==> src/rtl/mod_const_fetch.sv <==
// mod_const_fetch: bursts 32-bit constants out of four byte-lane EEPROMs.
// Ports: clk/rst, start/sel, EEPROM a/ce_n/oe_n/we_n/d1..d4, word/idx/valid/ready/last, busy/done.
module mod_const_fetch #(
  parameter int WAIT_CYCLES = 2
) (
  input  logic        clk,
  input  logic        rst,
  input  logic        start,
  input  logic        sel,
  output logic [12:0] a,
  output logic        ce_n,
  output logic        oe_n,
  output logic        we_n,
  input  logic [7:0]  d1,
  input  logic [7:0]  d2,
  input  logic [7:0]  d3,
  input  logic [7:0]  d4,
  output logic [31:0] word,
  output logic [5:0]  idx,
  output logic        valid,
  input  logic        ready,
  output logic        last,
  output logic        busy,
  output logic        done
);

  typedef enum logic [1:0] {
    IDLE,
    ADDR,
    WAIT,
    PRESENT
  } state_t;

  localparam logic [3:0] WLAST = 4'(WAIT_CYCLES - 1);

  state_t     state;
  logic [3:0] wcnt;
  logic       sel_q;
  logic       start_q;
  logic [5:0] fin;

  assign fin = sel_q ? 6'd63 : 6'd7;

  // start/sel pass through one input register while idle, so the
  // first word lands WAIT_CYCLES+2 edges after start is sampled.
  always_ff @(posedge clk) begin
    if (rst) begin
      state   <= IDLE;
      wcnt    <= '0;
      sel_q   <= 1'b0;
      start_q <= 1'b0;
      a       <= '0;
      ce_n    <= 1'b1;
      oe_n    <= 1'b1;
      we_n    <= 1'b1;
      word    <= '0;
      idx     <= '0;
      valid   <= 1'b0;
      last    <= 1'b0;
      busy    <= 1'b0;
      done    <= 1'b0;
    end else begin
      we_n <= 1'b1;
      done <= 1'b0;
      unique case (state)
        IDLE: begin
          start_q <= start & ~start_q;
          if (start & ~start_q)
            sel_q <= sel;
          if (start_q) begin
            state <= ADDR;
            idx   <= '0;
            a     <= sel_q ? 13'd8 : 13'd0;
            ce_n  <= 1'b0;
            oe_n  <= 1'b0;
            busy  <= 1'b1;
          end
        end
        ADDR: begin
          state <= WAIT;
          wcnt  <= '0;
        end
        WAIT: begin
          if (wcnt == WLAST) begin
            word  <= {d1, d2, d3, d4};
            valid <= 1'b1;
            last  <= (idx == fin);
            ce_n  <= 1'b1;
            oe_n  <= 1'b1;
            state <= PRESENT;
          end else begin
            wcnt <= wcnt + 4'd1;
          end
        end
        PRESENT: begin
          if (ready) begin
            valid <= 1'b0;
            last  <= 1'b0;
            if (idx == fin) begin
              done  <= 1'b1;
              busy  <= 1'b0;
              state <= IDLE;
            end else begin
              idx   <= idx + 6'd1;
              a     <= a + 13'd1;
              ce_n  <= 1'b0;
              oe_n  <= 1'b0;
              state <= ADDR;
            end
          end
        end
        default: state <= IDLE;
      endcase
    end
  end

endmodule

==> config.mk <==
export PLATFORM = ihp-sg13g2
export DESIGN_NAME = mod_const_fetch
export DESIGN_NICKNAME = d
export VERILOG_FILES = /design/src/rtl/mod_const_fetch.sv
export SDC_FILE = /design/constraint.sdc
export NUM_CORES = 1
export LEC_CHECK = 0
export BUFFER_PORTS_ARGS = -buffer_cell sg13g2_buf_2
export CORE_MARGIN = 20
export CORE_UTILIZATION = 30
export DETAILED_ROUTE_END_ITERATION = 10
export GPL_ROUTABILITY_DRIVEN = 0
export SYNTH_ARGS = -nofsm -noshare
export SYNTH_HDL_FRONTEND = slang
export SYNTH_SLANG_ARGS = --single-unit
==> constraint.sdc <==
create_clock -name clk -period 1.5 [get_ports clk]
set_input_delay 0.15 -clock clk [delete_from_list [all_inputs] [get_ports clk]]
set_output_delay 0.15 -clock clk [all_outputs]
set_load 0.1 [all_outputs]
==> reports/metrics.yaml, run 1 <==
die-area_mm2: 0.0314
start_kind: "register"
maxCapViolCount: 0
wire_per_inst_um: 23.1
leakage_uw: 0.681
synth-compound-area-share_pct: 9.98
arrival_ns: 1.53
whs_ns: 0.00951
clock_skew_ns: 0.00260
n_tap_cell: 0
crit_type: "reg -> reg"
routed_via_density: 5.02
yosysUniqueCellTypes: 31
syn-cell-area_mm2: 0.00565
clockBufferDepth: 2
cp-endpoint: "word[12]"
cts-root-buf: "buf_4"
drv_fanout: 1
initial_core_util_pct: 31.2
grt_pass1_wl_um: 18900
numCtsBuffers: 17
clk_pin_slew_ns: 0.03
final-hold-violation-count: 0
place_area_mm2: 0.00693
crit_start: "wcnt[0]"
finalPower_uw: 3860
nNetsFinal: 581
synth_seq_area_share_pct: 55.5
violations: "fanout limit"
nFillCells: 1138
die_x_um: 177
stdcell_area_mm2: 0.00778
io_buffers: 93
die_y_um: 177
rsz0062_at_grt: "no"
cp-end-kind: "register"
synth_seq_cells: 64
crit_buf_inv: 3
io_pins: 95
setup_tns_ns: 0
htree_num_levels: 4
period_needed_ns: 1.34
drt_wl_total_um: 12500
row_count: 35
path_cells: "inv_1 > nor4_2 > and2_1 > buf_8 > buf_2 > nand2_1 > a21oi_1"
routed-via-count: 2722
status: "finished with violations"
crit_cells: 7
grt_pass1_vias: 2892
syn_to_final_growth_pct: 37.7
power_density_mw_per_mm2: 496
cp_slowest_cell: "nor4_2"
cts_tree: "done"
tightestPinTransition_ns: 0.258
finalMaxSlewViolations: 0
grt_start_max_net_pins: 17
report.final.setup_viol: 0
synthCells: 330
hold_path_class: "in -> reg"
worstReg2RegStart: "wcnt[0]"
clkSinkCount: 64
relSlewSlack_pct: 89.7
avgSynthCellArea_um2: 17.1
drtIter0Drc: 81
reg2reg_to: "word[12]"
cp_slowest_stage_delay_ns: 0.27
core_mm2: 0.0181
worstPathRequired_ns: 1.68
grt.total_usage_pct: 5.38
r2r_slack_ns: 0.16
ir_worst_vdd_uv: 12500
yosys_warnings: 1
synth_xor_area_share_pct: 3.85
drive_gt1_share_pct: 23.8
yosys.area_share.simple_pct: 24.3
synthMuxAreaShare_pct: 0.321
cpLargestDelayFamily: "simple AND/OR/NAND/NOR gates"
drc: 0
clock.fmax_ghz: 0.744
rr_worst_depth: 7
clk_latency_ns: 0.32
globalRouteOverflowTotal: 0
fin_crit_sh_pct: 89.6
dp_hpwl_um: 9560
synth_comb_area_leader: "simple AND/OR/NAND/NOR gates"
antenna_found_initial: 0
ant_nets: 0
first_pass_iters: 4
cp_max_fo: 8
n_antenna_cell: 0
[synth_stat cells (all sizes together)]
library cell	count	area share [%]
nand3b	2	0.45
nor2	25	3.3
or4	1	0.26
mux2	1	0.32
o21ai	11	1.8
inv	9	0.87
or2	3	0.48
nand3	8	1.3
a22oi	2	0.38
and3	3	0.67
nand4	5	0.96
nand2b	3	0.48
nor4	8	1.9
tiehi	1	0.13
a221oi	2	0.51
nor3	11	2.8
nand2	82	11
xnor2	15	3.9
and2	5	0.80
nor2b	2	0.32
a21oi	45	7.3
dfrbpq	64	55
buf	22	5.1
[worst reg2reg max path: cells and delay by family (launching register included)]
family	cells	stage delay (ns)
buf+inv	3	0.33
flops	1	0.25
simple gates	3	0.55
compound gates	1	0.09
[layout make-up]
class,instances,area (um2),area share [%]
sequential,64,3140,40.3
multi-input combinational,234,2170,27.9
timing repair buffer,153,1560,20.1
tie,65,472,6.06
clock buffer,17,392,5.04
inverter,9,49.0,0.630
[cell families (layout without fill, tap and decap cells)]
group,after synthesis,in the layout
DFF,64,64
and+or+nand+nor,158,158
AOI/OAI and AO/OA,60,60
buffers and inverters,31,179
xor gates and xnor gates,15,15
muxes,1,1
other,1,65
[registers in the layout, indices dropped and copies added, names as in the netlist, 2 cells and up]
name / count
state: 2
a: 13
idx: 6
wcnt: 4
word: 32
[power breakdown]
group | switching [uW] | internal, uW
combinational | 148 | 96.4
sequential | 13.9 | 2330
clock | 471 | 801
[per-layer routing]
layer | global-route usage, % | up-vias | routed length, um
Metal2 | 12.9 | 1183 | 6710
Metal5 | 0 | - | 0
Metal1 | - | 1508 | -
Metal3 | 9.01 | 31 | 5640
Metal4 | 0 | 0 | 153
[timing repair]
item / 4_1_cts / 5_1_grt
endpoints found under the setup margin: 0 / 1
gates resized for setup: 0 / 0
hold buffers: 27 / 0
hold endpoints to repair: 29 / 0
setup buffers: 0 / 2
[stage by stage]
step | utilization [%] | worst slack, ns | cells
6_report | 43.0 | 0.156 | 542
5_1_grt | 43.0 | 0.0559 | 542
4_1_cts | 42.9 | 0.0981 | 540
3_5_place_dp | 38.3 | 0.109 | 496
3_3_place_gp | 38.3 | 0.192 | 496
2_1_floorplan | - | 0.0103 | 394
[cell usage in the layout, fill, tap and decap left out]
master and count:
a21oi_1 44, nor3_2 8, and3_1 3, buf_4 3, or2_1 3, xnor2_1 15, nand3_1 8, nor2b_1 2
buf_8 17, o21ai_1 11, nand3b_1 2, buf_1 27, nand2b_1 3, dlygate4sd3_1 27, nor2_2 1, buf_2 96
a221oi_1 2, nand4_1 5, dfrbpq_1 64, nor3_1 3, inv_1 9, nor4_1 6, nor2_1 24, a21oi_2 1
a22oi_1 2, nor4_2 2, nand2_1 81, and2_1 5, mux2_1 1, tiehi 65, or4_1 1, nand2_2 1
[worst min path at each step]
stage	slack [ns]	from	cells after the start	endpoint
floorplan	0.26	d4[0]	2	word[0]
global placement	0.28	word[21]	2	word[21]
detailed placement	0.29	word[12]	2	word[12]
CTS	0.001	d1[3]	3	word[27]
global route	0.003	d1[3]	3	word[27]
finish	0.01	d2[3]	3	word[19]
(Power assumes the default switching activity.)
==> run 2: changes to the inputs <==
==> constraint.sdc (replaced) <==
create_clock -name clk -period 1.2 [get_ports clk]
set_input_delay 0.12 -clock clk [delete_from_list [all_inputs] [get_ports clk]]
set_output_delay 0.12 -clock clk [all_outputs]
set_load 0.1 [all_outputs]
==> run 2 against run 1 <==
The run still ends with fanout limit unresolved. Sequential power up 25%. Clock power is 41% higher. Fmax is 16% higher. Critical endpoint is now a[3].
==> reports/metrics.yaml, run 2 (synthesized netlist as in run 1, its figures left out) <==
cp_slowest_cell: "or4_1"
die_x_um: 177
clock_skew_ns: 0.00416
routed-via-count: 2889
drive_gt1_share_pct: 26.7
combPwrFrac_pct: 6.7
dp_hpwl_um: 9720
cp_slowest_stage_delay_ns: 0.22
drtIter0Drc: 94
start_kind: "register"
n_antenna_cell: 0
routed_via_density: 4.94
relSlewSlack_pct: 89.6
globalRouteOverflowTotal: 0
finalMaxSlewViolations: 0
ant_nets: 0
finalPower_uw: 5060
p_int_uw: 4200
worstPathRequired_ns: 1.41
power_density_mw_per_mm2: 611
crit_type: "reg -> reg"
r2r_slack_ns: 0.04
report.final.setup_viol: 0
period_needed_ns: 1.16
grt_pass1_vias: 3019
path_cells: "or4_1 > a221oi_1 > buf_2 > buf_8 > or2_1 > or2_1 > a21oi_2"
place_area_mm2: 0.00708
die_y_um: 177
die-area_mm2: 0.0314
drc: 0
n_tap_cell: 0
cpLargestDelayFamily: "simple AND/OR/NAND/NOR gates"
leakage_uw: 0.658
stdcell_area_mm2: 0.00829
first_pass_iters: 4
p_switching_uw: 860
cts-root-buf: "buf_4"
cp-end-kind: "register"
rsz0062_at_grt: "yes"
grt.total_usage_pct: 5.61
placedCellCount: 510
ir_worst_vdd_uv: 9120
maxCapViolCount: 0
cts_tree: "done"
clock.fmax_ghz: 0.859
largest_reg_flops: 32
clockPowerShare_pct: 35.4
arrival_ns: 1.37
status: "finished with violations"
final-hold-violation-count: 0
numCtsBuffers: 17
io_pins: 95
layout_commonest_cell: "buf_2"
top_regs: "word (32), a (13), idx (6)"
drv_fanout: 1
fin_crit_sh_pct: 97.0
crit_top_cell: "or2_1"
nNetsFinal: 609
cp_max_fo: 8
initial_core_util_pct: 31.2
clk_pin_slew_ns: 0.03
hold_start: "ready"
nFillCells: 1104
hold_path_class: "in -> reg"
clk_latency_ns: 0.33
seqPwrFrac_pct: 57.9
violations: "fanout limit"
syn_to_final_growth_pct: 46.6
tightestPinTransition_ns: 0.261
core_mm2: 0.0181
sw_frac_of_total_pct: 17.0
regMostFlops: "word"
clkSinkCount: 64
grt_start_max_net_pins: 17
row_count: 35
clockBufferDepth: 2
worstReg2RegStart: "idx[3]"
antenna_found_initial: 0
crit_buf_inv: 2
grt_pass1_wl_um: 19700
final_cell_mix: "buf_2, nand2_1, tiehi"
wire_per_inst_um: 22.3
crit_start: "idx[3]"
drt_wl_total_um: 13100
htree_num_levels: 4
io_buffers: 93
final_cells: 585
==> run 2: routing by layer <==
layer | vias up | global-route usage [%] | wire length, um
Metal3 | 37 | 8.88 | 5660
Metal4 | 0 | 0 | 171
Metal2 | 1268 | 14.2 | 7230
Metal5 | - | 0 | 0
Metal1 | 1584 | - | -
==> run 2: cell type report <==
type / count / area (um2) / share of cell area [%]
Sequential cell: 64 / 3160 / 38.1
Timing Repair Buffer: 181 / 1880 / 22.7
Inverter: 9 / 49.0 / 0.591
Clock buffer: 32 / 501 / 6.04
Tie cell: 65 / 472 / 5.69
Multi-Input combinational cell: 234 / 2220 / 26.8
==> run 2: through the flow <==
stage                     TNS [ns]  hold slack [ns]  setup slack [ns]  utilization, %
after floorplan             -0.658            0.226           -0.0804               -
after global placement           0            0.281           0.00233            39.1
after detailed placement    -0.833            0.276           -0.0852            39.1
after CTS                        0           0.0304           0.00376            45.0
after global routing        -0.268           0.0143           -0.0295            45.8
final                            0           0.0393            0.0363            45.8
==> run 2: worst register-to-register path: stages, from the launching register on <==
cell and delay, ns:
dfrbpq_2 0.19, or4_1 0.22, a221oi_1 0.14, buf_2 0.13
buf_8 0.09, or2_1 0.11, or2_1 0.11, a21oi_2 0.05
==> run 2: repair_timing <==
| action | CTS | global route |
|---|---|---|
| setup buffers | 1 | 8 |
| hold buffers | 34 | 0 |
| hold endpoints to repair | 34 | 0 |
| gates resized for setup | 1 | 12 |
| pin swaps | 1 | 8 |
| setup endpoints to repair | 15 | 38 |
==> run 2: power by group through the flow <==
stage                     registers [uW]  logic (uW)  clock network, uW
after floorplan                     3000         130                  0
after global placement              2960         260                  0
after detailed placement            2960         263                  0
after CTS                           2930         332               1840
after global routing                2930         366               1920
final                               2930         340               1790
==> run 2: worst paths after layout <==
kind | endpoint | cells past startpoint
setup / recovery | a[3] | 7
hold / removal | state[0] | 3
setup reg to reg | a[3] | 7
hold reg to reg | word[23] | 2
==> run 3: changes to the inputs <==
--- a/config.mk
+++ b/config.mk
@@ -6,6 +6,7 @@
 export NUM_CORES = 1
 export LEC_CHECK = 0
 export BUFFER_PORTS_ARGS = -buffer_cell sg13g2_buf_2
+export CORE_ASPECT_RATIO = 0.8
 export CORE_MARGIN = 20
 export CORE_UTILIZATION = 30
 export DETAILED_ROUTE_END_ITERATION = 10
==> run 3 against run 2 <==
The flow still finishes with violations (fanout limit). Highest routed layer unchanged. Largest cell class unchanged. Final cell count is 0.68% lower. Design area rose by 3.3%. First-iteration DRC count rose by 35%. Critical path type unchanged. Non-clock buffer count shrank 4. Critical path depth stayed put. Worst setup slack got worse by 0.032 ns. Clock skew up 0.0013 ns. Wire length grew 1.7%. Core utilization rose by 1.9 points.
==> reports/metrics.yaml, run 3 (synthesized netlist as in run 1, its figures left out) <==
cts-root-buf: "buf_8"
placedCellCount: 514
drv_fanout: 1
nNetsFinal: 605
fin_crit_sh_pct: 99.6
path_cells: "or4_1 > a221oi_1 > buf_2 > buf_4 > nor4_1 > xnor2_1 > nor2_1"
grt_pass1_wl_um: 20000
first_pass_iters: 4
drc: 0
setup_tns_ns: 0
clock.fmax_ghz: 0.836
drive_gt1_share_pct: 26.3
crit_type: "reg -> reg"
final_cells: 581
finalMaxSlewViolations: 0
globalRouteOverflowTotal: 0
layout_commonest_cell: "buf_2"
routed-via-count: 2918
cp_slowest_cell: "or4_1"
worstPathRequired_ns: 1.37
htree_num_levels: 4
tightestPinTransition_ns: 0.239
arrival_ns: 1.36
start_kind: "register"
drt_wl_total_um: 13300
io_pins: 95
leakage_uw: 0.648
clock_skew_ns: 0.00545
grt_pass1_vias: 2990
period_needed_ns: 1.20
dp_hpwl_um: 10000
cts_tree: "done"
drtIter0Drc: 127
io_buffers: 93
numCtsBuffers: 17
largest_reg_flops: 32
die_y_um: 163
maxCapViolCount: 0
n_antenna_cell: 0
clk_latency_ns: 0.29
core_mm2: 0.0179
wire_per_inst_um: 22.9
top_regs: "word (32), a (13), idx (6)"
grt.total_usage_pct: 5.74
cp_slowest_stage_delay_ns: 0.23
final-hold-violation-count: 0
die_x_um: 193
syn_to_final_growth_pct: 51.5
power_density_mw_per_mm2: 724
nFillCells: 1031
row_count: 31
rsz0062_at_grt: "yes"
regMostFlops: "word"
status: "finished with violations"
clkSinkCount: 64
n_tap_cell: 0
finalPower_uw: 6200
report.final.setup_viol: 0
final_cell_mix: "buf_2, nand2_1, tiehi"
die-area_mm2: 0.0315
dp_slack_ns: -0.0398
grt_start_max_net_pins: 17
cp_max_fo: 8
initial_core_util_pct: 31.5
antenna_found_initial: 0
cp-end-kind: "register"
hold_path_class: "in -> reg"
relSlewSlack_pct: 90.5
ir_worst_vdd_uv: 13400
violations: "fanout limit"
clockBufferDepth: 2
clk_pin_slew_ns: 0.03
routed_via_density: 5.02
fin_ws_ns: 0.00445
ant_nets: 0
run 3: what timing repair did:
item | CTS | global route
gates resized for setup | 2 | 9
hold endpoints to repair | 31 | 0
pin swaps | 3 | 2
endpoints found under the setup margin | 9 | 29
setup buffers | 1 | 3
hold buffers | 31 | 0
run 3: worst max-delay path, delay by kind of cell (launching register included):
| kind | cells | cell delay (ns) |
|---|---|---|
| AOI/OAI and AO/OA | 1 | 0.15 |
| xor gates and xnor gates | 1 | 0.12 |
| buffers and inverters | 2 | 0.25 |
| DFF | 1 | 0.18 |
| and+or+nand+nor | 3 | 0.36 |
run 3: area by class of cell:
cell class | count | area [um2] | share of cell area [%]
multi-input combinational | 234 | 2220 | 25.9
inverter | 9 | 49.0 | 0.572
clock buffer | 32 | 858 | 10.0
sequential | 64 | 3160 | 36.9
timing repair buffer | 177 | 1810 | 21.1
tie | 65 | 472 | 5.51
run 3: per-layer routing:
layer | GRT usage [%] | routed length, um
Metal2 | 13.3 | 6610
Metal3 | 9.98 | 6500
Metal4 | 0 | 182
Metal5 | 0 | 0
run 3: power by group:
group | internal (uW) | switching (uW)
clock network | 2130 | 792
registers | 2920 | 15.1
logic | 141 | 196
total | 5190 | 1000
run 3: stage by stage:
stage / area [um2] / hold slack, ns / util [%]
6_report: 8560 / 0.00886 / 47.7
5_1_grt: 8560 / 0.0111 / 47.7
4_1_cts: 8480 / 0.00201 / 47.3
3_5_place_dp: 7100 / 0.291 / 39.6
3_3_place_gp: 7100 / 0.285 / 39.6
2_1_floorplan: 6160 / 0.226 / -
run 3: final timing paths:
check,slack (ns),start,depth (start not counted),endpoint
worst max-delay path,0.004,sel_q,7,a[5]
worst min-delay path,0.009,d2[6],3,word[22]
worst max register to register,0.004,sel_q,7,a[5]
worst min register to register,0.30,word[23],2,word[23]
